## src/rtl/mem_arb_pkg.sv

```systemverilog
// Shared types and constants for the two-master data RAM arbiter.
// Used by mem_arbiter and rd_tag_pipe.
package mem_arb_pkg;

    // Default geometry of the shared data RAM.
    localparam int DEF_ADDR_W = 12;
    localparam int DEF_DATA_W = 32;

    // Arbiter ownership states.
    typedef enum logic [1:0] {
        OPEN  = 2'd0,
        LOCK0 = 2'd1,
        LOCK1 = 2'd2
    } arb_state_t;

    // Master identifier: 0 = CPU load/store path, 1 = loader/debug DMA.
    typedef logic owner_t;

    localparam owner_t OWNER_M0 = 1'b0;
    localparam owner_t OWNER_M1 = 1'b1;

    // One in-flight read: which master must receive the returning data.
    typedef struct packed {
        logic   valid;
        owner_t owner;
    } rd_tag_t;

    // Round-robin choice on a conflict: the master that did not win last time.
    function automatic owner_t rr_pick(input owner_t last_grant);
        return ~last_grant;
    endfunction

endpackage

```

## src/rtl/rd_tag_pipe.sv

```systemverilog
// Read tag pipeline: a DEPTH-deep shift register of rd_tag_t entries that
// follows each read through the RAM so its data can be steered back to the
// master that issued it. A synchronous clear empties every stage.
module rd_tag_pipe
    import mem_arb_pkg::*;
#(
    parameter int DEPTH = 1
) (
    input  logic    clk,
    input  logic    clear,
    input  rd_tag_t push_tag,
    output rd_tag_t pop_tag,
    output logic    any_valid
);

    rd_tag_t stage_q [DEPTH];

    // Shift one stage per cycle; stage 0 takes the tag of this cycle's accept.
    always_ff @(posedge clk) begin
        // NOTE: every stage is cleared on reset because the valid bits are
        // control state; a stale valid would produce a phantom response.
        // Non-blocking assignments keep all stages shifting from old values.
        if (clear) begin
            for (int i = 0; i < DEPTH; i++) begin
                stage_q[i] <= '0;
            end
        end else begin
            stage_q[0] <= push_tag;
            for (int i = 1; i < DEPTH; i++) begin
                stage_q[i] <= stage_q[i-1];
            end
        end
    end

    // The oldest stage lines up with the RAM data returning this cycle.
    assign pop_tag = stage_q[DEPTH-1];

    // Any stage holding a read means data is still owed to a master.
    always_comb begin
        // NOTE: assigning the default first keeps this block free of latches.
        any_valid = 1'b0;
        for (int i = 0; i < DEPTH; i++) begin
            any_valid = any_valid | stage_q[i].valid;
        end
    end

endmodule

```

## src/rtl/mem_arbiter.sv

```systemverilog
// Two-master arbiter for the single-port data RAM.
// Master 0 is the CPU load/store path, master 1 the loader/debug DMA.
// At most one beat is accepted per cycle and drives the RAM command in that
// same cycle; reads are tracked by rd_tag_pipe so the data returning RD_LAT
// cycles later is delivered to the issuing master. A master may lock the RAM
// across a multi-beat sequence.
// Build option: define MEM_ARB_RR_EN for round-robin arbitration in OPEN;
// without it master 0 has fixed priority.
module mem_arbiter
    import mem_arb_pkg::*;
#(
    parameter int ADDR_W = DEF_ADDR_W,
    parameter int DATA_W = DEF_DATA_W,
    parameter int RD_LAT = 1           // RAM read latency, 1..4
) (
    input  logic              clk,
    input  logic              reset,

    input  logic              m0_req,
    input  logic              m0_we,
    input  logic              m0_lock,
    input  logic [ADDR_W-1:0] m0_addr,
    input  logic [DATA_W-1:0] m0_wdata,
    output logic              m0_gnt,
    output logic              m0_rvalid,
    output logic [DATA_W-1:0] m0_rdata,

    input  logic              m1_req,
    input  logic              m1_we,
    input  logic              m1_lock,
    input  logic [ADDR_W-1:0] m1_addr,
    input  logic [DATA_W-1:0] m1_wdata,
    output logic              m1_gnt,
    output logic              m1_rvalid,
    output logic [DATA_W-1:0] m1_rdata,

    output logic              ram_rd,
    output logic              ram_wr,
    output logic [ADDR_W-1:0] ram_addr,
    output logic [DATA_W-1:0] ram_wdata,
    input  logic [DATA_W-1:0] ram_rdata,

    output logic              busy
);

    arb_state_t        state_q;
    arb_state_t        state_d;
    owner_t            last_grant_q;

    // The accepted beat, selected from the winning master.
    logic              acc_valid;
    owner_t            acc_owner;
    logic              acc_we;
    logic              acc_lock;
    logic [ADDR_W-1:0] acc_addr;
    logic [DATA_W-1:0] acc_wdata;

    rd_tag_t           push_tag;
    rd_tag_t           pop_tag;
    logic              pipe_busy;

`ifndef MEM_ARB_RR_EN
    // Fixed priority never consults the previous winner.
    logic              unused_last_grant;
    assign unused_last_grant = last_grant_q;
`endif

    // Grant: lock owner only while locked, otherwise arbitrate between requesters.
    always_comb begin
        m0_gnt = 1'b0;
        m1_gnt = 1'b0;
        if (!reset) begin
            unique case (state_q)
                LOCK0: m0_gnt = m0_req;
                LOCK1: m1_gnt = m1_req;
                default: begin
                    if (m0_req && m1_req) begin
`ifdef MEM_ARB_RR_EN
                        if (rr_pick(last_grant_q) == OWNER_M0) begin
                            m0_gnt = 1'b1;
                        end else begin
                            m1_gnt = 1'b1;
                        end
`else
                        m0_gnt = 1'b1;
`endif
                    end else begin
                        m0_gnt = m0_req;
                        m1_gnt = m1_req;
                    end
                end
            endcase
        end
    end

    // Steer the winner's command fields onto the accepted-beat bus.
    always_comb begin
        acc_valid = m0_gnt | m1_gnt;
        acc_owner = m1_gnt ? OWNER_M1 : OWNER_M0;
        acc_we    = m0_we;
        acc_lock  = m0_lock;
        acc_addr  = m0_addr;
        acc_wdata = m0_wdata;
        if (m1_gnt) begin
            acc_we    = m1_we;
            acc_lock  = m1_lock;
            acc_addr  = m1_addr;
            acc_wdata = m1_wdata;
        end
    end

    // RAM command: strobes and address only in a cycle with an accepted beat.
    always_comb begin
        ram_rd    = acc_valid & ~acc_we;
        ram_wr    = acc_valid &  acc_we;
        ram_addr  = acc_valid ? acc_addr  : '0;
        ram_wdata = acc_valid ? acc_wdata : '0;
    end

    // Every accepted read enters the tag pipe; writes need no response.
    always_comb begin
        push_tag       = '0;
        push_tag.valid = acc_valid & ~acc_we;
        push_tag.owner = acc_owner;
    end

    rd_tag_pipe #(
        .DEPTH (RD_LAT)
    ) u_rd_tag_pipe (
        .clk       (clk),
        .clear     (reset),
        .push_tag  (push_tag),
        .pop_tag   (pop_tag),
        .any_valid (pipe_busy)
    );

    // Response: hand returning RAM data to the owner of the exiting tag.
    always_comb begin
        m0_rvalid = 1'b0;
        m1_rvalid = 1'b0;
        m0_rdata  = '0;
        m1_rdata  = '0;
        if (!reset && pop_tag.valid) begin
            if (pop_tag.owner == OWNER_M0) begin
                m0_rvalid = 1'b1;
                m0_rdata  = ram_rdata;
            end else begin
                m1_rvalid = 1'b1;
                m1_rdata  = ram_rdata;
            end
        end
    end

    // Lock FSM next state: enter on a locked beat, leave when the owner
    // finishes with an unlocked beat or goes idle with lock dropped.
    always_comb begin
        state_d = state_q;
        unique case (state_q)
            OPEN: begin
                if (acc_valid && acc_lock) begin
                    state_d = (acc_owner == OWNER_M1) ? LOCK1 : LOCK0;
                end
            end
            LOCK0: begin
                if ((m0_gnt && !m0_lock) || (!m0_req && !m0_lock)) begin
                    state_d = OPEN;
                end
            end
            LOCK1: begin
                if ((m1_gnt && !m1_lock) || (!m1_req && !m1_lock)) begin
                    state_d = OPEN;
                end
            end
            default: state_d = OPEN;
        endcase
    end

    // Lock FSM state register; reset releases any held lock.
    always_ff @(posedge clk) begin
        if (reset) begin
            state_q <= OPEN;
        end else begin
            state_q <= state_d;
        end
    end

    // Remember the winner of every accepted beat for round-robin fairness.
    always_ff @(posedge clk) begin
        if (reset) begin
            last_grant_q <= OWNER_M1;
        end else if (acc_valid) begin
            last_grant_q <= acc_owner;
        end
    end

    assign busy = !reset && (pipe_busy || (state_q != OPEN));

endmodule
```

## config.mk

```make
export PLATFORM = ihp-sg13g2
export DESIGN_NAME = mem_arbiter
export DESIGN_NICKNAME = d
export VERILOG_FILES = /design/src/rtl/mem_arb_pkg.sv /design/src/rtl/rd_tag_pipe.sv /design/src/rtl/mem_arbiter.sv
export SDC_FILE = /design/constraint.sdc
export NUM_CORES = 1
export LEC_CHECK = 0
export BUFFER_PORTS_ARGS = -buffer_cell sg13g2_buf_2
export CORE_ASPECT_RATIO = 2
export CORE_MARGIN = 20
export CORE_UTILIZATION = 40
export CTS_CLUSTER_SIZE = 7
export DETAILED_ROUTE_END_ITERATION = 16
export PLACE_DENSITY = 0.88
export SETUP_SLACK_MARGIN = 0.2
export SYNTH_ARGS = -nofsm -noshare
export SYNTH_HDL_FRONTEND = slang
export SYNTH_HIERARCHICAL = 1
export SYNTH_SLANG_ARGS = --single-unit
```

## constraint.sdc

```tcl
create_clock -name clk -period 1.4 [get_ports clk]
set_input_delay 0.28 -clock clk [delete_from_list [all_inputs] [get_ports clk]]
set_output_delay 0.28 -clock clk [all_outputs]
set_load 0.005 [all_outputs]
```

==> Word level (Yosys, flattened, before mapping) <==
Memory sizes are Yosys's and may differ from the RTL's.
Index checks and enable logic that the tools add are counted.
Widths: inputs -> output; s select.
{ "op_classes": {"mux": 31, "n_reduce_logical": 20, "n_eq_ne": 5, "bitwise_logic": 4} }
{ "op_table": {"columns": ["op", "n"], "rows": [
  ["$mux 32", 6],
  ["$mux 12", 2],
  ["$mux 1", 15],
  ["$mux 2", 5],
  ["$logic_and 1x1->1", 8],
  ["$ne 2x2->1 const B", 3],
  ["$pmux 2 s3", 1],
  ["$logic_not 1->1", 5],
  ["$pmux 1 s2", 2],
  ["$logic_or 1x1->1", 3],
  ["$reduce_and 3->1", 1],
  ["$and 1x1->1", 2],
  ["$eq 2x1->1 const B", 1],
  ["$eq 2x2->1 const B", 1],
  ["$logic_not 2->1", 1],
  ["$reduce_bool 2->1", 1],
  ["$reduce_or 2->1", 1],
  ["$not 1->1", 1],
  ["$or 1x1->1", 1]
]} }
{ "totals": {"mem_bits_rw": 2, "register_bits": 2, "inputBits": 128, "elab_cells": 62, "mem_count": 1} }
{ "mem_list": {"columns": ["memory", "depth", "word_bits", "rd", "rd_ports_with_merged_regs", "write_ports", "line_no", "text"], "rows": [
  ["u_rd_tag_pipe.stage_q", 1, 2, 1, 0, 1, "rd_tag_pipe.sv:16", "rd_tag_t stage_q [DEPTH];"]
]} }

==> Logic depth before layout (Yosys ltp) <==
Gate-level depths: netlist (run 1).
{ "logic_depth": {"depth_word": 8, "ltp_mapped": 6, "depth_no_buf": 5} }

==> Hierarchy <==
The synthesis (run 1) kept the hierarchy.
{ "modules_own_cells": {"columns": ["mod", "cells_per_inst", "instances", "area_each_um2"], "rows": [
  ["mem_arbiter", 263, 1, 3200.6],
  ["rd_tag_pipe", 6, 1, 130.6]
]} }

==> Worst setup path after synthesis (run 1) <==
Ideal clock, no wire load.
{ "synth_timing": {"kind": "register to output", "start": "register state_q[1]", "end": "output port ram_addr[10]", "slack_ps": 360, "arrival_ps": 760, "path_stages_with_launch": 7, "path_buffers": 2, "path_cell_list": "dfrbpq_1 -> nand2b_2 -> a21o_2 -> buf_16 -> buf_16 -> nand3_1 -> a21oi_2"} }
{ "synth_via": {"elab_chain_len": 5} }
{ "synth_lines": {"columns": ["item", "line_no", "text"], "rows": [
  ["start: declaration", "mem_arbiter.sv:46", "arb_state_t state_q;"],
  ["start signal: assignment", "mem_arbiter.sv:183", "state_q <= state_d;"],
  ["$eq 2x2->1 / $eq 2x1->1 (equally long branches)", "mem_arbiter.sv:73", "unique case (state_q)"],
  ["$pmux 1 s2", "mem_arbiter.sv:73", null],
  ["$mux 1", "mem_arbiter.sv:72", "if (!reset) begin"],
  ["$mux 12 / $or 1x1->1 (equally long branches)", "mem_arbiter.sv:104, mem_arbiter.sv:98", null],
  ["$mux 12 (*)", "mem_arbiter.sv:116", "ram_addr = acc_valid ? acc_addr : '0;"],
  ["end: declaration", "mem_arbiter.sv:39", "output logic [ADDR_W-1:0] ram_addr,"]
]} }
Mark *: on every way between the ends. The rest lies on a longest branch, timed or not.

==> Worst setup path in the final report (run 1) <==
{ "layout_timing": {"start": "register state_q[1]", "end": "output port ram_addr[11]"} }
The elaborated chain is that of the path after synthesis.

==> results.sh, run 1 <==
export IMPL_area_sequential_um2=200
export IMPL_crit_path_start_kind="register"
export IMPL_ant_nets=0
export IMPL_max_freq_ghz=0.716
export IMPL_syn_inst=269
export IMPL_critPathLaunch="state_q[1]"
export IMPL_cts_root_buf="buf_4"
export IMPL_cts_buffers=3
export IMPL_wl_um=16100
export IMPL_rsz0062_at_grt="true"
export IMPL_grt_max_degree=9
export IMPL_fanout_violations=0
export IMPL_cts_sinks=4
export IMPL_synth_area_leaders="a21oi_2, and2_1, nand3_1"
export IMPL_netlist_area_um2=3330
export IMPL_yosysUniqueCellTypes=25
export IMPL_cts_max_path_buffers=2
export IMPL_crit_path_frequent_cell="buf_8"
export IMPL_synth_top_area_cell="a21oi_2"
export IMPL_cts_tree="done"
export IMPL_min_path_type="input port to register"
export IMPL_peakVddDrop_mv=1.79
export IMPL_dr_total_vias=3061
export IMPL_r2r_start="state_q[1]"
export IMPL_nets=680
export IMPL_grt_usage_pct=11.7
export IMPL_p_leak_nw=188
export IMPL_wl_per_cell_um=29.3
export IMPL_area_growth_pct=86.4
export IMPL_grt_ovfl_total=0
export IMPL_cp_endpoint="ram_addr[11]"
export IMPL_dp_hpwl_um=13500
export IMPL_clkLatencyLatePin_ns=0.15
export IMPL_grt_pass1_vias=2743
export IMPL_first_iter_violations=282
export IMPL_antenna_cells=0
export IMPL_synth_top_area_share_pct=17.9
export IMPL_finalPower_w=0.000926
export IMPL_firstDrtPassIters=6
export IMPL_critPathKind="register to output port"
export IMPL_crit_fanout=6
export IMPL_portBuffers=242
export IMPL_tap_cells=0
export IMPL_cts_clk_slew_worst_paths_ns=0.03
export IMPL_cp_slowest_stage_delay_ns=0.20
export IMPL_chipWidth_um=105
export IMPL_fillerInstances=371
export IMPL_layout_common_cells="buf_2, and2_1, o21ai_1, nand3_1, a21oi_2"
export IMPL_final_common_cell="buf_2"
export IMPL_antenna_found_initial=0
export IMPL_cpMaxStageDelayCell="dfrbpq_2"
export IMPL_yosys_warnings=4
export IMPL_row_count=33
export IMPL_ys_seq_elements=4
export IMPL_tightestPinTransition_ns=0.150
export IMPL_cp_arrival_ns=1.12
export IMPL_gp_congestion=0.672
export IMPL_die_y_um=169
export IMPL_start_util_pct=41.5
export IMPL_drive_gt1_share_pct=65.5
export IMPL_route_detailed_drc=0
export IMPL_worstRegToRegCells=7
export IMPL_ff2ff_setup_slack_ns=0.28
export IMPL_hold_violations=0
export IMPL_clock_skew_ns=0.000969
export IMPL_power_density_nw_per_um2=149
export IMPL_grt_pass1_wl_um=21800
export IMPL_holdWs_ns=0.242
export IMPL_multi_input_area_um2=2310
export IMPL_status="complete, no violations"
export IMPL_fin_crit_ns=1.40
export IMPL_post_route_period_util_pct=99.8
export IMPL_timing_rr_end="u_rd_tag_pipe/stage_q[0][1]"
export IMPL_required_ns=1.12
export IMPL_cts_max_level=1
export IMPL_viasPerCell=5.57
export IMPL_coreArea_um2=8020
export IMPL_synth_seq_area_share_pct=5.88
export IMPL_relSlewSlack_pct=94.0
export IMPL_postLayoutCoreUtil_pct=77.4
export IMPL_end_kind="output port"
export IMPL_finalSetupViolCount=0
export IMPL_crit_chain="buf_1 > inv_2 > o21ai_1 > a21o_2 > buf_8 > buf_8 > a21oi_2 > buf_2"
export IMPL_slew_violations=0
export IMPL_drv_cap=0
export IMPL_pin_count=243
export IMPL_die_area_um2=17700
export IMPL_avgSynthCellArea_um2=12.4
==> final cells by class <==
| type | instances | area share [%] |
|---|---|---|
| clock buffers | 3 | 0.701 |
| inverters | 6 | 0.789 |
| multi-input cells | 224 | 37.2 |
| flip-flops and latches | 4 | 3.21 |
| tie cells | 4 | 0.467 |
| repair buffers | 309 | 57.6 |
==> worst max-delay path: cells and delay by family, from the launching register on <==
kind,cells,cell delay [ns]
AOI/OAI and AO/OA,3,0.34
buffers and inverters,5,0.41
DFF,1,0.20
==> metal layers <==
layer	up-vias	global-route usage (%)	wire [um]
Metal4	0	0.445	939
Metal3	170	15.0	6270
Metal5	-	0	0
Metal1	1484	-	-
Metal2	1407	33.8	8910
==> worst min-delay path by stage <==
stage                           from                          end  slack (ns)  depth (start not counted)
final                          reset  u_rd_tag_pipe/stage_q[0][1]        0.24                          2
after floorplan           state_q[1]                   state_q[1]        0.31                          2
after global placement    state_q[1]                   state_q[1]        0.35                          2
after detailed placement  state_q[0]                   state_q[0]        0.36                          2
after CTS                    m0_lock                   state_q[0]        0.29                          3
after global routing           reset  u_rd_tag_pipe/stage_q[0][0]        0.24                          2
==> power by group <==
group,internal [W],switching (W)
clock,0.0000777,0.0000322
combinational,0.000380,0.000272
sequential,0.000161,0.00000281
total,0.000619,0.000307
==> cells in the mapped netlist <==
library cell / instances
buf_16: 9
a21o_2: 1
nor2b_1: 2
nor2_1: 5
nand2_2: 1
nor3_2: 1
nand3_1: 47
a21oi_1: 8
buf_2: 11
tiehi: 2
nor2b_2: 1
dfrbpq_1: 4
nand2b_2: 1
and3_1: 2
nor3_1: 1
buf_8: 12
buf_1: 1
and2_1: 64
inv_4: 1
inv_2: 2
a21oi_2: 41
inv_1: 3
o21ai_1: 47
nand2b_1: 1
a21o_1: 1
==> cells by family (layout without fill, tap and decap cells) <==
kind of cell           after synthesis  count (layout)  synth area share [%]
AOI/OAI and AO/OA                   98              98                  33.7
and+or+nand+nor                    126             126                  34.8
other                                2               4                 0.436
DFF                                  4               4                  5.88
buffers and inverters               39             318                  25.2
==> flip-flops by register name, indices dropped and copies added, names as in the netlist <==
signal,cells
state_q,2
u_rd_tag_pipe/stage_q,2
==> what timing repair did <==
item | 4_1_cts | 5_1_grt
gates resized for setup | 64 | 29
setup endpoints to repair | 104 | 94
pin swaps | 55 | 9
hold buffers | 0 | 0
hold endpoints to repair | 0 | 0
setup buffers | 13 | 4
==> stage by stage <==
stage	TNS, ns	instances	area [um2]	setup slack [ns]
4_1_cts	0	546	5890	0.0611
2_1_floorplan	0	271	3350	0.360
5_1_grt	-0.573	550	6210	-0.0402
6_report	0	550	6210	0.00246
3_5_place_dp	0	530	5270	0.0385
3_3_place_gp	0	530	5270	0.0827
(Power assumes the default switching activity.)
==> inputs of run 2 (changes only) <==
--- a/config.mk
+++ b/config.mk
@@ -9,6 +9,7 @@
 export CORE_ASPECT_RATIO = 2
 export CORE_MARGIN = 20
 export CORE_UTILIZATION = 40
+export CTS_BUF_LIST = sg13g2_buf_2
 export CTS_CLUSTER_SIZE = 7
 export DETAILED_ROUTE_END_ITERATION = 16
 export PLACE_DENSITY = 0.88
==> run 2 against run 1 <==
Compared with the run above:
- power fell by 3.2%
- global-route usage fell by 0.054 points
- design area is 0.18% higher
- via count down 0.16%
- first-iteration DRC count decreased by 39%
- critical path type unchanged
==> results.sh, run 2 (synthesized netlist as in run 1, its figures left out) <==
export IMPL_cts_root_buf="buf_2"
export IMPL_power_density_nw_per_um2=144
export IMPL_grt_ovfl_total=0
export IMPL_antenna_found_initial=0
export IMPL_crit_fanout=6
export IMPL_fin_crit_ns=1.36
export IMPL_gr_usage_metal3_pct=14.9
export IMPL_area_growth_pct=86.8
export IMPL_final_cells=553
export IMPL_first_iter_violations=173
export IMPL_critPathLaunch="state_q[1]"
export IMPL_rsz0062_at_grt="true"
export IMPL_die_y_um=169
export IMPL_route_detailed_drc=0
export IMPL_dp_hpwl_um=13500
export IMPL_crit_path_frequent_cell="buf_8"
export IMPL_grt_usage_pct=11.6
export IMPL_p_leak_nw=190
export IMPL_end_kind="output port"
export IMPL_gp_congestion=0.672
export IMPL_critPathBufInv=3
export IMPL_peakVddDrop_mv=1.83
export IMPL_layout_common_cells="buf_2, and2_1, o21ai_1, nand3_1, a21oi_2"
export IMPL_coreArea_um2=8020
export IMPL_cpMaxStageDelayCell="dfrbpq_2"
export IMPL_clock_skew_ns=0.00166
export IMPL_use_metal2_pct=33.8
export IMPL_critPathKind="register to output port"
export IMPL_relSlewSlack_pct=94.1
export IMPL_top_regs="state_q (2), u_rd_tag_pipe/stage_q (2)"
export IMPL_switching_power_w=0.000307
export IMPL_cts_clk_slew_worst_paths_ns=0.03
export IMPL_hp_start="reset"
export IMPL_cp_slowest_stage_delay_ns=0.22
export IMPL_max_freq_ghz=0.734
export IMPL_busiest_layer="Metal2"
export IMPL_clkLatencyLatePin_ns=0.14
export IMPL_swShare_pct=34.2
export IMPL_nets=683
export IMPL_cts_buffers=3
export IMPL_r2r_start="state_q[1]"
export IMPL_slew_violations=0
export IMPL_required_ns=1.12
export IMPL_crit_family="buffers and inverters"
export IMPL_use_metal4_pct=0.390
export IMPL_die_area_um2=17700
export IMPL_fanout_violations=0
export IMPL_tap_cells=0
export IMPL_drive_gt1_share_pct=64.4
export IMPL_clock_power_share_pct=8.2
export IMPL_multi_input_area_um2=2300
export IMPL_area_sequential_um2=200
export IMPL_cts_tree="done"
export IMPL_start_util_pct=41.5
export IMPL_min_path_type="input port to register"
export IMPL_crit_path_start_kind="register"
export IMPL_grt_pass1_wl_um=21700
export IMPL_tightestPinTransition_ns=0.149
export IMPL_p_comb_share_pct=73.6
export IMPL_cts_sinks=4
export IMPL_finalPower_w=0.000897
export IMPL_hold_violations=0
export IMPL_final_common_cell="buf_2"
export IMPL_wl_um=16100
export IMPL_portBuffers=242
export IMPL_crit_chain="nor2b_2 > a21o_2 > buf_8 > buf_8 > nand3_1 > a21oi_2 > buf_2"
export IMPL_antenna_cells=0
export IMPL_grt_max_degree=9
export IMPL_firstDrtPassIters=4
export IMPL_pin_count=243
export IMPL_hold_buffers=0
export IMPL_dr_total_vias=3056
export IMPL_grt_pass1_vias=2726
export IMPL_p_int_w=0.000590
export IMPL_cp_arrival_ns=1.08
export IMPL_fillerInstances=368
export IMPL_placed_cells=530
export IMPL_tns_ns=0
export IMPL_drv_cap=0
export IMPL_viasPerCell=5.53
export IMPL_status="complete, no violations"
export IMPL_finalSetupViolCount=0
export IMPL_seqPwrFrac_pct=18.2
export IMPL_post_route_period_util_pct=97.3
export IMPL_wl_per_cell_um=29.1
export IMPL_chipWidth_um=105
export IMPL_row_count=33
export IMPL_ant_nets=0
export IMPL_cts_max_path_buffers=2
export IMPL_cts_max_level=1
[run 2: cell types whose count changed in the layout (fill, tap and decap cells not counted)]
| cell | previous run | this run |
|---|---|---|
| nor2_2 | 1 | 2 |
| a21oi_1 | 3 | 6 |
| buf_8 | 27 | 26 |
| buf_1 | 11 | 16 |
| buf_2 | 254 | 255 |
| buf_4 | 10 | 7 |
| a21oi_2 | 46 | 43 |
| buf_16 | 10 | 11 |
| nor2_1 | 4 | 3 |
[run 2: metal layers]
layer   routed length, um  vias to the layer above
Metal5                  0                        -
Metal1                  -                     1488
Metal2               8840                     1391
Metal4                976                        0
Metal3               6270                      177
[run 2: stage by stage]
stage               util (%)  cell area [um2]  setup slack [ns]  hold WS, ns
global route            77.5             6220          -0.00609        0.248
global placement        65.6             5270            0.0827        0.350
detailed placement      65.6             5270            0.0385        0.356
finish                  77.5             6220            0.0374        0.256
floorplan                  -             3350             0.360        0.311
CTS                     73.9             5930            0.0768        0.301
[run 2: repair_timing]
item                       4_1_cts  5_1_grt
setup endpoints to repair      104       92
pin swaps                       54       44
setup buffers                   17        3
gates resized for setup         67       24
gates cloned                     0        0
[run 2: path summary, 6_finish.rpt]
| path | endpoint | slack, ns | cells after the start |
|---|---|---|---|
| worst max-delay path | ram_addr[10] | 0.04 | 7 |
| worst min-delay path | u_rd_tag_pipe/stage_q[0][1] | 0.26 | 2 |
| worst max register to register | u_rd_tag_pipe/stage_q[0][1] | 0.33 | 7 |
| worst min register to register | state_q[1] | 0.35 | 2 |
[run 2: final cells by class]
class	instances	share of cell area [%]
clock buffer	3	0.437
inverter	6	0.787
multi-input combinational	224	37.0
sequential	4	3.21
tie	4	0.467
timing repair buffer	312	58.1
[run 2: power groups by stage]
stage | Sequential, W | Combinational, W | Clock [W]
floorplan | 0.000163 | 0.000309 | 0
global placement | 0.000164 | 0.000465 | 0
detailed placement | 0.000164 | 0.000478 | 0
CTS | 0.000163 | 0.000607 | 0.0000734
global route | 0.000164 | 0.000699 | 0.0000822
finish | 0.000163 | 0.000660 | 0.0000734
==> inputs of run 3 (changes only) <==
--- a/config.mk
+++ b/config.mk
@@ -8,11 +8,11 @@
 export BUFFER_PORTS_ARGS = -buffer_cell sg13g2_buf_2
 export CORE_ASPECT_RATIO = 2
 export CORE_MARGIN = 20
-export CORE_UTILIZATION = 40
+export CORE_UTILIZATION = 41
 export CTS_BUF_LIST = sg13g2_buf_2
 export CTS_CLUSTER_SIZE = 7
 export DETAILED_ROUTE_END_ITERATION = 16
-export PLACE_DENSITY = 0.88
+export PLACE_DENSITY = 0.89
 export SETUP_SLACK_MARGIN = 0.2
 export SYNTH_ARGS = -nofsm -noshare
 export SYNTH_HDL_FRONTEND = slang
==> run 3 against run 2 <==
Compared with the run above:
- die area fell by 1.7%
- clock-buffer cell count did not move
- register-to-register slack lost 0.04 ns
- non-clock buffer count unchanged
- worst hold slack better by 0.0054 ns
- wire length up 3.8%
- core utilization decreased by 0.088 points
- highest routed layer unchanged
==> results.sh, run 3 (synthesized netlist as in run 1, its figures left out) <==
export IMPL_cp_arrival_ns=1.08
export IMPL_crit_path_start_kind="register"
export IMPL_fanout_violations=0
export IMPL_start_util_pct=42.1
export IMPL_post_route_period_util_pct=97.4
export IMPL_slew_violations=0
export IMPL_tap_cells=0
export IMPL_tightestPinTransition_ns=0.168
export IMPL_cts_max_level=1
export IMPL_dr_total_vias=3032
export IMPL_fin_crit_ns=1.36
export IMPL_firstDrtPassIters=4
export IMPL_pin_count=243
export IMPL_max_freq_ghz=0.733
export IMPL_cts_buffers=3
export IMPL_gp_congestion=0.648
export IMPL_nets=683
export IMPL_finalPower_w=0.000860
export IMPL_drv_cap=0
export IMPL_drive_gt1_share_pct=64.7
export IMPL_route_detailed_drc=0
export IMPL_layout_common_cells="buf_2, and2_1, o21ai_1, nand3_1, a21oi_2"
export IMPL_clkLatencyLatePin_ns=0.14
export IMPL_cts_root_buf="buf_2"
export IMPL_area_growth_pct=83.8
export IMPL_final_common_cell="buf_2"
export IMPL_antenna_cells=0
export IMPL_dp_hpwl_um=13900
export IMPL_end_kind="output port"
export IMPL_cts_max_path_buffers=2
export IMPL_coreArea_um2=7900
export IMPL_grt_ovfl_total=0
export IMPL_postLayoutCoreUtil_pct=77.5
export IMPL_required_ns=1.12
export IMPL_grt_max_degree=9
export IMPL_grt_pass1_vias=2705
export IMPL_antenna_found_initial=0
export IMPL_ant_nets=0
export IMPL_chipWidth_um=104
export IMPL_wl_um=16700
export IMPL_status="complete, no violations"
export IMPL_power_density_nw_per_um2=140
export IMPL_peakVddDrop_mv=2.66
export IMPL_finalSetupViolCount=0
export IMPL_grt_pass1_wl_um=22600
export IMPL_cts_tree="done"
export IMPL_die_y_um=167
export IMPL_portBuffers=242
export IMPL_die_area_um2=17400
export IMPL_relSlewSlack_pct=93.3
export IMPL_p_leak_nw=185
export IMPL_min_path_type="input port to register"
export IMPL_hold_buffers=0
export IMPL_hold_violations=0
export IMPL_critPathKind="register to output port"
export IMPL_crit_fanout=7
export IMPL_wl_per_cell_um=30.2
export IMPL_cts_sinks=4
export IMPL_viasPerCell=5.48
export IMPL_top_regs="state_q (2), u_rd_tag_pipe/stage_q (2)"
export IMPL_clock_skew_ns=0.000166
export IMPL_ff2ff_setup_slack_ns=0.29
export IMPL_holdWs_ns=0.261
export IMPL_cts_clk_slew_worst_paths_ns=0.03
export IMPL_first_iter_violations=181
export IMPL_rsz0062_at_grt="true"
export IMPL_grt_usage_pct=12.3
export IMPL_row_count=33
run 3: changes by cell type in the layout (fill, tap and decap cells not counted):
cell | before | now
dfrbpq_1 | 2 | 1
dfrbpq_2 | 2 | 3
a21oi_1 | 6 | 4
buf_2 | 255 | 256
buf_4 | 7 | 4
a21oi_2 | 43 | 45
buf_1 | 16 | 17
buf_8 | 26 | 32
buf_16 | 11 | 6
run 3: repair_timing:
item / in CTS / in global routing
hold endpoints to repair: 0 / 0
pin swaps: 35 / 30
endpoints found under the setup margin: 104 / 104
setup buffers: 13 / 5
gates resized for setup: 62 / 31
run 3: worst max-delay path, stage by stage (launching register included):
cell	delay, ns
dfrbpq_2	0.20
nand2b_2	0.12
a21oi_2	0.16
buf_8	0.14
buf_8	0.08
o21ai_1	0.08
a21oi_2	0.08
buf_2	0.09
run 3: cell type report:
class | count | area (um2)
clock buffer | 3 | 27.2
tie | 4 | 29.0
timing repair buffer | 312 | 3500
fill | 360 | 1780
multi-input combinational | 224 | 2310
sequential | 4 | 201
inverter | 6 | 49.0
run 3: path summary, 6_finish.rpt:
check                                endpoint  cells past startpoint        from
hold / removal    u_rd_tag_pipe/stage_q[0][1]                      2       reset
setup reg to reg  u_rd_tag_pipe/stage_q[0][1]                      7  state_q[1]
hold reg to reg                    state_q[0]                      2  state_q[0]
setup / recovery                  ram_addr[6]                      7  state_q[1]
run 3: routing by layer:
metal / global-route usage [%] / part of all wire (%) / vias to the layer above / routed length [um]
Metal4: 0.897 / 6.7 / 0 / 1120
Metal3: 15.9 / 40 / 154 / 6690
Metal2: 34.9 / 53 / 1389 / 8870
Metal1: - / - / 1489 / -
Metal5: 0 / 0 / - / 0
run 3: metrics by stage:
step	cell area (um2)	std cells	setup TNS (ns)	worst slack, ns
global route	6120	553	-0.514	-0.0541
floorplan	3350	271	0	0.360
detailed placement	5270	532	-0.472	-0.0794
global placement	5270	531	0	0.0360
finish	6120	553	0	0.0361
CTS	5790	548	0	0.0635
run 3: power by group:
part           total [W]  switching [W]  internal [W]
clock          0.0000694      0.0000276     0.0000417
sequential      0.000164     0.00000289      0.000161
combinational   0.000626       0.000272      0.000353
